[src/rtl/arb_rr_burst_ctrl_if.sv]
// Bus between two requesters and the round-robin burst arbiter.
// The master side drives requests and data; the slave side returns grants and the selected data.
interface arb_rr_burst_ctrl_if #(
  parameter int DATA_WIDTH = 32
);
  logic                  req_0;
  logic [DATA_WIDTH-1:0] data_in0;
  logic                  req_1;
  logic [DATA_WIDTH-1:0] data_in1;
  logic                  grant_0;
  logic                  grant_1;
  logic [DATA_WIDTH-1:0] arb_out;
  logic                  arb_valid;
  logic                  owner;

  modport master (
    output req_0, data_in0, req_1, data_in1,
    input  grant_0, grant_1, arb_out, arb_valid, owner
  );

  modport slave (
    input  req_0, data_in0, req_1, data_in1,
    output grant_0, grant_1, arb_out, arb_valid, owner
  );
endinterface

[src/rtl/arb_rr_burst_ctrl.sv]
// Two-port round-robin arbiter with bounded bursts under contention.
// Grants come from the state register; arb_out/arb_valid register each transfer.
module arb_rr_burst_ctrl #(
  parameter int DATA_WIDTH = 32,
  parameter int MAX_BURST  = 8
) (
  input logic                clk,
  input logic                reset,
  arb_rr_burst_ctrl_if.slave bus
);

  typedef enum logic [1:0] {
    IDLE = 2'd0,
    GNT0 = 2'd1,
    GNT1 = 2'd2
  } state_t;

  localparam logic [7:0] LAST_BEAT = 8'(MAX_BURST - 1);

  state_t                state;
  state_t                state_next;
  logic [1:0]            rst_pipe;
  logic                  rst_int;
  logic [7:0]            burst_cnt;
  logic                  owner_q;
  logic [DATA_WIDTH-1:0] arb_out_q;
  logic                  arb_valid_q;
  logic                  xfer0;
  logic                  xfer1;
  logic                  last_beat;
  logic                  entering;

  // Reset asserts immediately but releases two edges later, keeping the FSM in IDLE meanwhile.
  always_ff @(posedge clk or posedge reset) begin
    if (reset) begin
      rst_pipe <= 2'b11;
    end else begin
      rst_pipe <= {rst_pipe[0], 1'b0};
    end
  end

  assign rst_int   = rst_pipe[1];
  assign xfer0     = (state == GNT0) && bus.req_0;
  assign xfer1     = (state == GNT1) && bus.req_1;
  assign last_beat = (burst_cnt == LAST_BEAT);

  always_comb begin
    state_next = state;
    case (state)
      IDLE: begin
        if (bus.req_0 && bus.req_1) begin
          state_next = owner_q ? GNT0 : GNT1;
        end else if (bus.req_0) begin
          state_next = GNT0;
        end else if (bus.req_1) begin
          state_next = GNT1;
        end
      end
      GNT0: begin
        if (!bus.req_0) begin
          state_next = bus.req_1 ? GNT1 : IDLE;
        end else if (bus.req_1 && last_beat) begin
          state_next = GNT1;
        end
      end
      GNT1: begin
        if (!bus.req_1) begin
          state_next = bus.req_0 ? GNT0 : IDLE;
        end else if (bus.req_0 && last_beat) begin
          state_next = GNT0;
        end
      end
      default: state_next = IDLE;
    endcase
  end

  // A fresh grant (from IDLE or a direct handover) restarts the burst count and moves ownership.
  assign entering = (state_next != state) && (state_next != IDLE);

  always_ff @(posedge clk or posedge rst_int) begin
    if (rst_int) begin
      state       <= IDLE;
      burst_cnt   <= 8'd0;
      owner_q     <= 1'b1;
      arb_out_q   <= '0;
      arb_valid_q <= 1'b0;
    end else begin
      state       <= state_next;
      arb_valid_q <= xfer0 || xfer1;
      if (xfer0) begin
        arb_out_q <= bus.data_in0;
      end else if (xfer1) begin
        arb_out_q <= bus.data_in1;
      end
      if (entering) begin
        burst_cnt <= 8'd0;
        owner_q   <= (state_next == GNT1);
      end else if ((xfer0 || xfer1) && (burst_cnt != 8'hFF)) begin
        burst_cnt <= burst_cnt + 8'd1;
      end
    end
  end

  assign bus.grant_0   = (state == GNT0);
  assign bus.grant_1   = (state == GNT1);
  assign bus.arb_out   = arb_out_q;
  assign bus.arb_valid = arb_valid_q;
  assign bus.owner     = owner_q;

endmodule

[src/flat_wrapper.sv]
// flat-port wrapper written by rule: the top's interface ports become plain ports
module arb_rr_burst_ctrl_flat 
#(
  parameter int DATA_WIDTH = 32,
  parameter int MAX_BURST  = 8
)
  (clk, reset, bus_req_0, bus_data_in0, bus_req_1, bus_data_in1, bus_grant_0, bus_grant_1, bus_arb_out, bus_arb_valid, bus_owner);
  arb_rr_burst_ctrl_if #(.DATA_WIDTH(DATA_WIDTH)) bus_i ();
  input logic clk;
  input logic reset;
  input wire logic [$bits(bus_i.req_0)-1:0] bus_req_0;
  input wire logic [$bits(bus_i.data_in0)-1:0] bus_data_in0;
  input wire logic [$bits(bus_i.req_1)-1:0] bus_req_1;
  input wire logic [$bits(bus_i.data_in1)-1:0] bus_data_in1;
  output wire logic [$bits(bus_i.grant_0)-1:0] bus_grant_0;
  output wire logic [$bits(bus_i.grant_1)-1:0] bus_grant_1;
  output wire logic [$bits(bus_i.arb_out)-1:0] bus_arb_out;
  output wire logic [$bits(bus_i.arb_valid)-1:0] bus_arb_valid;
  output wire logic [$bits(bus_i.owner)-1:0] bus_owner;
  assign bus_i.req_0 = bus_req_0;
  assign bus_i.data_in0 = bus_data_in0;
  assign bus_i.req_1 = bus_req_1;
  assign bus_i.data_in1 = bus_data_in1;
  assign bus_grant_0 = bus_i.grant_0;
  assign bus_grant_1 = bus_i.grant_1;
  assign bus_arb_out = bus_i.arb_out;
  assign bus_arb_valid = bus_i.arb_valid;
  assign bus_owner = bus_i.owner;
  arb_rr_burst_ctrl #(.DATA_WIDTH(DATA_WIDTH), .MAX_BURST(MAX_BURST)) u_core (.clk(clk), .reset(reset), .bus(bus_i));
endmodule
[config.mk]
export PLATFORM = asap7
export DESIGN_NAME = arb_rr_burst_ctrl_flat
export DESIGN_NICKNAME = d
export VERILOG_FILES = /design/src/rtl/arb_rr_burst_ctrl_if.sv /design/src/rtl/arb_rr_burst_ctrl.sv /design/src/flat_wrapper.sv
export SDC_FILE = /design/constraint.sdc
export NUM_CORES = 1
export LEC_CHECK = 0
export ABC_AREA = 1
export BUFFER_PORTS_ARGS = -buffer_cell BUFx2_ASAP7_75t_R
export CORE_MARGIN = 2.5
export CORE_UTILIZATION = 45
export CORNER = WC
export DETAILED_ROUTE_END_ITERATION = 6
export PLACE_DENSITY = 0.83
export SYNTH_ARGS = -nofsm -noshare
export SYNTH_HDL_FRONTEND = slang
export SYNTH_SLANG_ARGS = --single-unit
[constraint.sdc]
# times in ps, capacitances in fF
create_clock -name clk -period 673 [get_ports clk]
set_input_delay 33.65 -clock clk [delete_from_list [all_inputs] [get_ports clk]]
set_output_delay 33.65 -clock clk [all_outputs]
set_load 10 [all_outputs]
==> flow_summary.rst, run 1 <==
.. list-table::
   :header-rows: 1

   * - Metric
     - Value
   * - Detailed Route Iter0 Violations
     - 56
   * - Number of antenna diodes
     - 0
   * - Critical path start-end classification
     - register to register
   * - Worst-margin pin slew
     - 207 ps
   * - Share of flip-flops with an asynchronous set or reset after synthesis
     - 100%
   * - Synth-to-Final Area Change
     - 33.5%
   * - Placed insts
     - 490
   * - Part of the power in the clock network
     - a little under a tenth
   * - Routability-driven placement congestion ratio
     - 0.541
   * - Sequential cell fraction of total power
     - a little over a quarter
   * - Highest net fanout along the worst path
     - 35
   * - Max-slew headroom at the worst pin
     - 35.4%
   * - Cells after Synth
     - 288
   * - Type of the tightest min-delay check
     - input pin to register
   * - Clock Pin Slew Worst Setup and Hold Paths
     - between 50 and 60 ps
   * - Total standard cell area after synthesis
     - 39.5 um^2
   * - Time the final worst path needs with I/O delays and setup
     - 571 ps
   * - Top post-synthesis cells by count
     - 49 x INVx1_ASAP7_75t_R, 46 x DFFASRHQNx1_ASAP7_75t_R, 37 x OA21x2_ASAP7_75t_R, 32 x AO22x1_ASAP7_75t_R, 32 x OR3x1_ASAP7_75t_R
   * - Fraction of layout instances using a drive strength above 1
     - 42.8%
   * - Portion of synthesized cell area occupied by the leading cell type
     - 44.2%
   * - Number of detailed-routing iterations run before antenna repair
     - 4
   * - Via Count
     - 3260
   * - Unique cell type count in the Yosys netlist
     - 27
   * - Count of endpoints failing hold in the final timing report
     - 0
   * - Skew final
     - 7.80 ps
   * - DP Wirelength
     - 819 um
   * - CP endpoint kind
     - register
   * - Setup Total Neg Slack
     - 0 ps
   * - Count of placed standard cells in the final layout, fillers left out
     - ~520
   * - Max-slew violation count
     - 0
   * - Remaining design rule violation count
     - 0
   * - Seq cells post-synth
     - 46
   * - Placeable core area
     - 82.8 um^2
   * - Inserted Clock Buffers
     - 5
   * - Starting density of the core
     - 47.7%
   * - Combinational Power Share
     - 64.1%
   * - Top post-synthesis cells by area
     - DFFASRHQNx1_ASAP7_75t_R 44%, AO22x1_ASAP7_75t_R 11%, OA21x2_ASAP7_75t_R 9.6%, OR3x1_ASAP7_75t_R 7.1%, INVx1_ASAP7_75t_R 5.4%
   * - Maxcap violations
     - 0
   * - Data required time of the worst path
     - 729 ps
   * - Vias/cell
     - 6.22
   * - CP Launch Type
     - register
   * - Total Power
     - 0.398 mW
   * - Worst-Skew Late Latency
     - 81 ps
   * - Static leakage power
     - 497 nW
   * - Hold slack
     - 8.42 ps
   * - Final cell utilization of the core
     - 63.7%
   * - Final clock period utilization by the worst path
     - 84.9%
   * - Port-buffer cells
     - 103
   * - Status
     - completed
   * - Pwr Density
     - 7540 nW/um^2
   * - Power Internal
     - roughly 0.19 mW
   * - Total Routing Usage GR
     - 5.88%
   * - Largest vdd supply drop
     - 0.00200 V
   * - Area of the die
     - between 200 and 250 um^2
   * - Number of setup violations in the final report
     - 0
   * - Row Count
     - 33
   * - # H-tree levels
     - 2
   * - Dominant synthesized flop cell
     - DFFASRHQNx1_ASAP7_75t_R
   * - Global-route wire length before repair
     - between 1500 and 2000 um
   * - Pin count of the biggest net entering global routing
     - 36
   * - Data arrival time of the worst path
     - 628 ps
   * - Synthesis Warnings
     - 1
   * - Drt wl/cell
     - 1.98 um
   * - GRT Residual Overflow
     - 0
   * - Post-route antenna net violation count
     - 0
   * - Setup repair after global routing missed its margin
     - false
   * - Final Routed Wirelength
     - just over 1000 um
   * - Via count of the first global-routing pass
     - approximately 3000
   * - Highest clock rate
     - 1750 MHz
   * - Switching part of the total power
     - 51.6%
   * - Gates resized, CTS repair
     - 0
   * - Psw
     - slightly above 0.2 mW
   * - Die width
     - ~14 um
   * - Die extent in y
     - 14.4 um
   * - Library cell with the highest instance count after synthesis
     - INVx1_ASAP7_75t_R
   * - Clk sink count
     - between 40 and 50
   * - Buffer cell driving the clock tree root
     - BUFx2_ASAP7_75t_R
   * - Net count reported at finish
     - 525
   * - Average size of a mapped cell
     - 0.137 um^2
   * - Share of the yosys chip area belonging to registers
     - 44.2%
   * - Clock tree buffer depth
     - 2
   * - Count of boundary I/O pins
     - 104
   * - Clock tree from TritonCTS
     - done
   * - Area leader, netlist
     - DFFASRHQNx1_ASAP7_75t_R
## worst max-delay path: stages (launching register included)
cell and delay (ps):
DFFASRHQNx1_ASAP7_75t_R 144, NAND2x2_ASAP7_75t_R 44, NOR2x2_ASAP7_75t_R 22, INVx1_ASAP7_75t_R 20, AND2x4_ASAP7_75t_R 56, INVx4_ASAP7_75t_R 66, OAI21x1_ASAP7_75t_R 69, INVx3_ASAP7_75t_R 36
NAND2x1_ASAP7_75t_R 27, NAND2x1_ASAP7_75t_R 19, NOR2x1_ASAP7_75t_R 19
## area by class of cell
type	instances	area (um^2)
fill	440	30.1
tie	47	2.06
clock buffer	8	0.889
sequential	46	17.4
multi-input combinational	171	18.2
timing repair buffer	134	9.77
inverter	52	2.38
tap	66	1.92
## path summary, 6_finish.rpt
check,from,endpoint,slack (ps),cells past startpoint
worst min register to register,u_core.rst_pipe[0]$_DFF_PP1_,u_core.rst_pipe[1]$_DFF_PP1_,68,1
min in group asynchronous,reset,u_core.rst_pipe[0]$_DFF_PP1_,11,5
worst min-delay path,bus_data_in1[30],u_core.bus.arb_out[30]$_DFFE_PP0P_,8,3
max in group asynchronous,u_core.rst_pipe[1]$_DFF_PP1_,u_core.bus.arb_out[9]$_DFFE_PP0P_,372,1
worst max-delay path,u_core.state[1]$_DFF_PP0_,u_core.burst_cnt[1]$_DFFE_PP0P_,102,10
worst max register to register,u_core.state[1]$_DFF_PP0_,u_core.burst_cnt[1]$_DFFE_PP0P_,102,10
## power groups by stage
stage	Clock (mW)	Sequential (mW)	Combinational [mW]
global placement	0	0.109	0.251
CTS	0.0368	0.107	0.254
floorplan	0	0.107	0.210
global route	0.0391	0.108	0.265
finish	0.0360	0.107	0.255
detailed placement	0	0.109	0.253
## what timing repair did
action	4_1_cts	5_1_grt
endpoints found under the hold margin	2	23
hold buffers	3	23
setup buffers	0	0
## cell families after synthesis
logic type,count (synthesis),share of synthesized area [%]
AO/OA/AOI/OAI,86,25.5
XOR/XNOR,3,1.22
buffers and inverters,69,9.38
flip-flops,46,44.2
other,2,0.222
AND/OR/NAND/NOR,82,19.5
## cell usage in the layout, fill, tap and decap left out
master,count
INVx3_ASAP7_75t_R,2
BUFx8_ASAP7_75t_R,3
AND2x4_ASAP7_75t_R,1
BUFx2_ASAP7_75t_R,139
NAND2x2_ASAP7_75t_R,2
NOR3x1_ASAP7_75t_R,1
TIELOx1_ASAP7_75t_R,1
AO31x2_ASAP7_75t_R,1
AO22x1_ASAP7_75t_R,32
OR3x1_ASAP7_75t_R,32
OA21x2_ASAP7_75t_R,37
INVx4_ASAP7_75t_R,1
DFFASRHQNx1_ASAP7_75t_R,46
AND2x2_ASAP7_75t_R,4
AOI21x1_ASAP7_75t_R,5
NOR2x1_ASAP7_75t_R,21
INVx1_ASAP7_75t_R,49
OR2x2_ASAP7_75t_R,1
NOR2x2_ASAP7_75t_R,2
OAI21x1_ASAP7_75t_R,8
AO21x1_ASAP7_75t_R,2
NAND2x1_ASAP7_75t_R,16
AOI211x1_ASAP7_75t_R,1
TIEHIx1_ASAP7_75t_R,46
NAND3x1_ASAP7_75t_R,2
XOR2x2_ASAP7_75t_R,3
## stage by stage
stage | setup slack (ps) | area [um^2]
after floorplan | 211 | 41.4
after global placement | 134 | 49.9
after detailed placement | 123 | 49.9
after CTS | 119 | 51.0
after global routing | 81.8 | 52.7
final | 102 | 52.7
## per-layer routing
metal	routed length, um	track usage [%]
M2	363	12.4
M3	451	10.4
M4	131	3.06
M5	93	3.09
M6	0	0
M7	0	0
## registers in the layout (all words and copies together), names as in the netlist
| signal | count |
|---|---|
| u_core.bus.owner | 1 |
| u_core.burst_cnt | 8 |
| u_core.bus.arb_valid | 1 |
| u_core.rst_pipe | 2 |
| u_core.state | 2 |
| u_core.bus.arb_out | 32 |
No activity file was read; power rests on OpenSTA's default activity.
==> run 2: changes to the inputs <==
PLACE_DENSITY = 0.86   (was 0.83)
clock period = 484 ps   (was 673 ps; I/O delays follow)
==> run 2 against run 1 <==
Net effect: worst hold slack worse by 4.2 ps; final area grew 3.8%; setup slack got worse by 78 ps; register-to-register slack lost 78 ps.
==> flow_summary.rst, run 2 (synthesis gave the netlist of run 1 again) <==
.. list-table::
   :header-rows: 1

   * - Metric
     - Value
   * - Delay of the slowest cell on the worst path
     - around 120 ps
   * - Setup Total Neg Slack
     - 0 ps
   * - Static leakage power
     - 522 nW
   * - Port-buffer cells
     - 103
   * - CP Launch Type
     - register
   * - Detailed Route Iter0 Violations
     - 38
   * - Global-route wire length before repair
     - 1630 um
   * - Worst-Skew Late Latency
     - 82 ps
   * - Via Count
     - 3415
   * - Critical register-to-register path endpoint
     - u_core.bus.arb_out[2]$_DFFE_PP0P_
   * - Pin count of the biggest net entering global routing
     - 35
   * - Setup repair after global routing missed its margin
     - false
   * - Clk sink count
     - 46
   * - Post-route antenna net violation count
     - 0
   * - Die width
     - 14.4 um
   * - Final Routed Wirelength
     - 1090 um
   * - Row Count
     - 33
   * - Reg-to-reg setup timing slack
     - 24 ps
   * - Inserted Clock Buffers
     - 5
   * - Routed wl M4
     - 128 um
   * - Cell Chain, Critical Path
     - BUFx2 -> NOR2x2 -> NAND2x2 -> AND2x4 -> INVx4 -> BUFx3 -> OA21x2 -> AO22x1
   * - Buffer cell driving the clock tree root
     - BUFx2_ASAP7_75t_R
   * - # H-tree levels
     - 2
   * - Number of cells traversed by the worst register-to-register path
     - 8
   * - Critical path start-end classification
     - register to register
   * - Reg-to-reg startpoint
     - u_core.state[1]$_DFF_PP0_
   * - Clock tree buffer depth
     - 2
   * - Most used cells in the layout excluding fill and tap cells
     - 170 x BUFx2_ASAP7_75t_R, 49 x INVx1_ASAP7_75t_R, 46 x DFFASRHQNx1_ASAP7_75t_R, 46 x TIEHIx1_ASAP7_75t_R, 37 x OA21x2_ASAP7_75t_R
   * - Hold Path Origin
     - bus_data_in0[21]
   * - Time the final worst path needs with I/O delays and setup
     - roughly 460 ps
   * - Final non-filler cell area
     - 54.7 um^2
   * - Routability-driven placement congestion ratio
     - ~0.52
   * - Max-slew violation count
     - 0
   * - Highest net fanout along the worst path
     - 33
   * - Post-route M2 wirelength
     - 374 um
   * - Data required time of the worst path
     - between 500 and 600 ps
   * - Count of boundary I/O pins
     - around 100
   * - CTS Hold Buffers Added
     - 36
   * - Worst setup slack after placement
     - ~37 ps
   * - Final clock period utilization by the worst path
     - 95.1%
   * - Total Power
     - 0.549 mW
   * - GRT Residual Overflow
     - 0
   * - Starting density of the core
     - 47.7%
   * - Hold Crit Endpoint
     - u_core.bus.arb_out[21]$_DFFE_PP0P_
   * - Total Routing Usage GR
     - around 6%
   * - Cell with the largest stage delay on the worst path
     - DFFASRHQNx1_ASAP7_75t_R
   * - Data arrival time of the worst path
     - 516 ps
   * - Clock Pin Slew Worst Setup and Hold Paths
     - approximately 59 ps
   * - Clock tree from TritonCTS
     - done
   * - Fraction of layout instances using a drive strength above 1
     - 46.4%
   * - Status
     - completed
   * - Pwr Density
     - 10000 nW/um^2
   * - Cell Area, Placed
     - 50.4 um^2
   * - Hold-critical path depth
     - 3
   * - Crit path setup slack, layout
     - 23.6 ps
   * - Largest vdd supply drop
     - ~0.0035 V
   * - Max reg flops
     - 32
   * - Maxcap violations
     - 0
   * - Highest clock rate
     - 2170 MHz
   * - Count of placed standard cells in the final layout, fillers left out
     - roughly 560
   * - Gates resized, CTS repair
     - 0
   * - Remaining design rule violation count
     - 0
   * - Drt wl/cell
     - 1.97 um
   * - Placed insts
     - 496
   * - CP endpoint kind
     - register
   * - Skew final
     - 8.98 ps
   * - Via count of the first global-routing pass
     - between 3000 and 4000
   * - Placeable core area
     - 82.8 um^2
   * - Number of antenna diodes
     - 0
   * - Synth-to-Final Area Change
     - 38.6%
   * - Number of detailed-routing iterations run before antenna repair
     - 4
   * - Net count reported at finish
     - 557
   * - Count of endpoints failing hold in the final timing report
     - 0
   * - Number of setup buffers added after CTS
     - 0
   * - Leading cell type in the layout, fill and taps excluded
     - BUFx2_ASAP7_75t_R
   * - Max-slew headroom at the worst pin
     - 35.1%
   * - Type of the tightest min-delay check
     - input pin to register
   * - Number of setup violations in the final report
     - 0
   * - Area of the die
     - 206 um^2
   * - Gate family responsible for the most delay along the worst path
     - buffers and inverters
   * - Vias/cell
     - between 6 and 7
   * - M3 wirelength from detailed routing
     - 513 um
   * - Sum of buffers and inverters on the critical path
     - 3
   * - Die extent in y
     - 14.4 um
   * - Worst-margin pin slew
     - 208 ps
   * - DP Wirelength
     - 834 um
run 2: how the worst max path moves through the flow:
stage	startpoint	cells after the start	slack (ps)	to
after floorplan	u_core.state[1]$_DFF_PP0_	10	22	u_core.burst_cnt[6]$_DFFE_PP0P_
final	u_core.state[1]$_DFF_PP0_	8	24	u_core.bus.arb_out[2]$_DFFE_PP0P_
after global routing	u_core.state[1]$_DFF_PP0_	8	12	u_core.bus.arb_out[3]$_DFFE_PP0P_
after CTS	u_core.state[1]$_DFF_PP0_	8	32	u_core.bus.arb_out[13]$_DFFE_PP0P_
after global placement	u_core.state[0]$_DFF_PP0_	8	49	u_core.burst_cnt[5]$_DFFE_PP0P_
after detailed placement	u_core.state[0]$_DFF_PP0_	8	37	u_core.burst_cnt[5]$_DFFE_PP0P_
run 2: report_power, final:
group	internal, mW	total (mW)	switching [mW]
Combinational	0.116	0.364	0.248
Sequential	0.132	0.147	0.0147
Clock	0.0108	0.0374	0.0266
run 2: layout make-up:
class	instances	area [um^2]
Clock inverter	1	0.0875
Tap cell	66	1.92
Clock buffer	6	0.437
Sequential cell	46	17.4
Tie cell	47	2.06
Timing Repair Buffer	166	12.1
Multi-Input combinational cell	171	18.2
Inverter	52	2.38
Fill cell	413	28.1
run 2: metrics by stage:
stage	util, %	hold slack (ps)
floorplan	-	1.59
global placement	60.9	29.5
detailed placement	60.9	30.8
CTS	64.7	0.347
global route	66.1	0.0486
finish	66.1	4.24
run 2: layer usage:
metal / up-vias / GRT usage (%) / part of all wire [%]
M2: 1782 / 12.9 / 34
M5: 0 / 2.27 / 6.9
M7: - / 0 / 0
M6: 0 / 0 / 0
M3: 271 / 11.5 / 47
M1: 1301 / - / -
M4: 61 / 2.62 / 12
run 2: worst min-delay path, cell delays in order:
cell,delay [ps]
BUFx2_ASAP7_75t_R,23
OR3x1_ASAP7_75t_R,41
AO22x1_ASAP7_75t_R,30
==> run 3: changes to the inputs <==
PLACE_DENSITY = 0.83   (was 0.86)
clock period = 500 ps   (was 484 ps; I/O delays follow)
==> run 3 against run 2 <==
Net effect: non-clock buffer count decreased by 8; setup slack gained 0.33 ps; wire length shrank 2.3%; register-to-register slack about the same; count of clock-buffer cells in the layout increased by 2; critical path depth rose by 2; critical path type unchanged; flip-flop and latch count stayed put; combinational power decreased by 4%; global-route usage increased by 0.12 points.
==> flow_summary.rst, run 3 (synthesis gave the netlist of run 1 again) <==
.. list-table::
   :header-rows: 1

   * - Metric
     - Value
   * - Status
     - completed
   * - Area of the die
     - ~210 um^2
   * - Final cell utilization of the core
     - around two thirds
   * - # H-tree levels
     - 2
   * - Cell Area, Placed
     - approximately 50 um^2
   * - Routability-driven placement congestion ratio
     - 0.542
   * - Worst setup slack after placement
     - 26.1 ps
   * - Largest vdd supply drop
     - about 0.003 V
   * - Count of placed standard cells in the final layout, fillers left out
     - about 550
   * - Crit path setup slack, layout
     - about 24 ps
   * - Total Power
     - about 0.54 mW
   * - Worst-Skew Late Latency
     - 80 ps
   * - Row Count
     - 33
   * - Type of the tightest min-delay check
     - input pin to register
   * - Count of endpoints failing hold in the final timing report
     - 0
   * - Number of setup violations in the final report
     - 0
   * - Setup repair after global routing missed its margin
     - false
   * - Leading cell type in the layout, fill and taps excluded
     - BUFx2_ASAP7_75t_R
   * - Final Routed Wirelength
     - 1070 um
   * - Number of antenna diodes
     - 0
   * - Total Routing Usage GR
     - around 6.1%
   * - Clock tree from TritonCTS
     - done
   * - Hold Path Origin
     - bus_data_in0[11]
   * - Max reg flops
     - 32
   * - Most used cells in the layout excluding fill and tap cells
     - 161 x BUFx2_ASAP7_75t_R, 49 x INVx1_ASAP7_75t_R, 46 x DFFASRHQNx1_ASAP7_75t_R, 46 x TIEHIx1_ASAP7_75t_R, 37 x OA21x2_ASAP7_75t_R
   * - Remaining design rule violation count
     - 0
   * - Worst-margin pin slew
     - roughly 210 ps
   * - Inserted Clock Buffers
     - 5
   * - Maxcap violations
     - 0
   * - Skew final
     - 7.89 ps
   * - Final clock period utilization by the worst path
     - 95.2%
   * - Buffer cell driving the clock tree root
     - BUFx2_ASAP7_75t_R
   * - Placeable core area
     - 82.8 um^2
   * - Pin count of the biggest net entering global routing
     - 36
   * - Die width
     - 14.4 um
   * - Net count reported at finish
     - 549
   * - Data required time of the worst path
     - 549 ps
   * - Fraction of layout instances using a drive strength above 1
     - 45.6%
   * - Pwr Density
     - around 9900 nW/um^2
   * - Global-route wire length before repair
     - 1660 um
   * - DP Wirelength
     - 826 um
   * - Die extent in y
     - 14.4 um
   * - GRT Residual Overflow
     - 0
   * - Vias/cell
     - 6.12
   * - Critical path start-end classification
     - register to register
   * - Placed insts
     - 492
   * - Max-slew headroom at the worst pin
     - between 30% and 40%
   * - Clk sink count
     - 46
   * - Clock tree buffer depth
     - 2
   * - Number of detailed-routing iterations run before antenna repair
     - 4
   * - Data arrival time of the worst path
     - 525 ps
   * - Max-slew violation count
     - 0
   * - Time the final worst path needs with I/O delays and setup
     - 476 ps
   * - Setup Total Neg Slack
     - 0 ps
   * - Starting density of the core
     - 47.7%
   * - Startpoint of the most critical setup path
     - u_core.state[1]$_DFF_PP0_
   * - Drt wl/cell
     - 1.95 um
   * - CP Launch Type
     - register
   * - Reg area
     - about 17 um^2
   * - Via count of the first global-routing pass
     - 3184
   * - Detailed Route Iter0 Violations
     - between 60 and 70
   * - Final non-filler cell area
     - 54.5 um^2
   * - Synth-to-Final Area Change
     - 38.1%
   * - Static leakage power
     - 523 nW
   * - Hold slack
     - approximately 3.2 ps
   * - Post-route antenna net violation count
     - 0
   * - Highest clock rate
     - 2100 MHz
   * - CP endpoint kind
     - register
   * - Reg-to-reg startpoint
     - u_core.state[1]$_DFF_PP0_
   * - Port-buffer cells
     - 103
   * - Filler cells
     - 458
   * - Highest net fanout along the worst path
     - 18
   * - Via Count
     - 3356
   * - Count of boundary I/O pins
     - 104
   * - Clock Pin Slew Worst Setup and Hold Paths
     - 63 ps
   * - Area used by multi-input combinational logic
     - 18.2 um^2
==> run 3: critical path: stages, from the launching register on <==
cell and delay, ps:
DFFASRHQNx1_ASAP7_75t_R 144, NAND2x2_ASAP7_75t_R 50, NOR2x2_ASAP7_75t_R 23, INVx1_ASAP7_75t_R 17, AND2x4_ASAP7_75t_R 46, INVx4_ASAP7_75t_R 17, OAI21x1_ASAP7_75t_R 43, INVx3_ASAP7_75t_R 36
NAND2x1_ASAP7_75t_R 26, NAND2x1_ASAP7_75t_R 18, NOR2x1_ASAP7_75t_R 18
==> run 3: layout make-up <==
| type | instances | share of cell area, % |
|---|---|---|
| Clock buffer | 8 | 1.50 |
| Tie cell | 47 | 3.77 |
| Timing Repair Buffer | 158 | 21.4 |
| Sequential cell | 46 | 32.0 |
| Tap cell | 66 | 3.53 |
| Inverter | 52 | 4.36 |
| Multi-Input combinational cell | 171 | 33.5 |
==> run 3: worst paths after layout <==
check                           slack [ps]                            endpoint  cells after the start
worst max-delay path                    24     u_core.burst_cnt[2]$_DFFE_PP0P_                     10
worst min-delay path                     3  u_core.bus.arb_out[11]$_DFFE_PP0P_                      3
worst max register to register          24     u_core.burst_cnt[2]$_DFFE_PP0P_                     10
worst min register to register          67        u_core.rst_pipe[1]$_DFF_PP1_                      1
max in group asynchronous              258     u_core.burst_cnt[2]$_DFFE_PP0P_                      1
min in group asynchronous               32        u_core.rst_pipe[0]$_DFF_PP1_                      6
==> run 3: report_power, final <==
part           leakage [nW]  internal, mW  switching, mW  total [mW]
Clock                  13.2        0.0214         0.0254      0.0468
Sequential              103         0.128         0.0155       0.144
Combinational           407         0.112          0.237       0.350
==> run 3: per-layer routing <==
layer  wire, um  up-vias  global-route usage (%)
M7            0        -                       0
M6            0        0                       0
M5           84        2                    2.69
M4          134       72                    3.09
M3          499      242                    11.9
M2          348     1754                    12.3
M1            -     1286                       -
==> run 3: timing repair <==
item	in CTS	in global routing
hold buffers	36	10
endpoints found under the setup margin	0	2
resized for setup	0	0
setup buffers	0	2
endpoints found under the hold margin	34	10
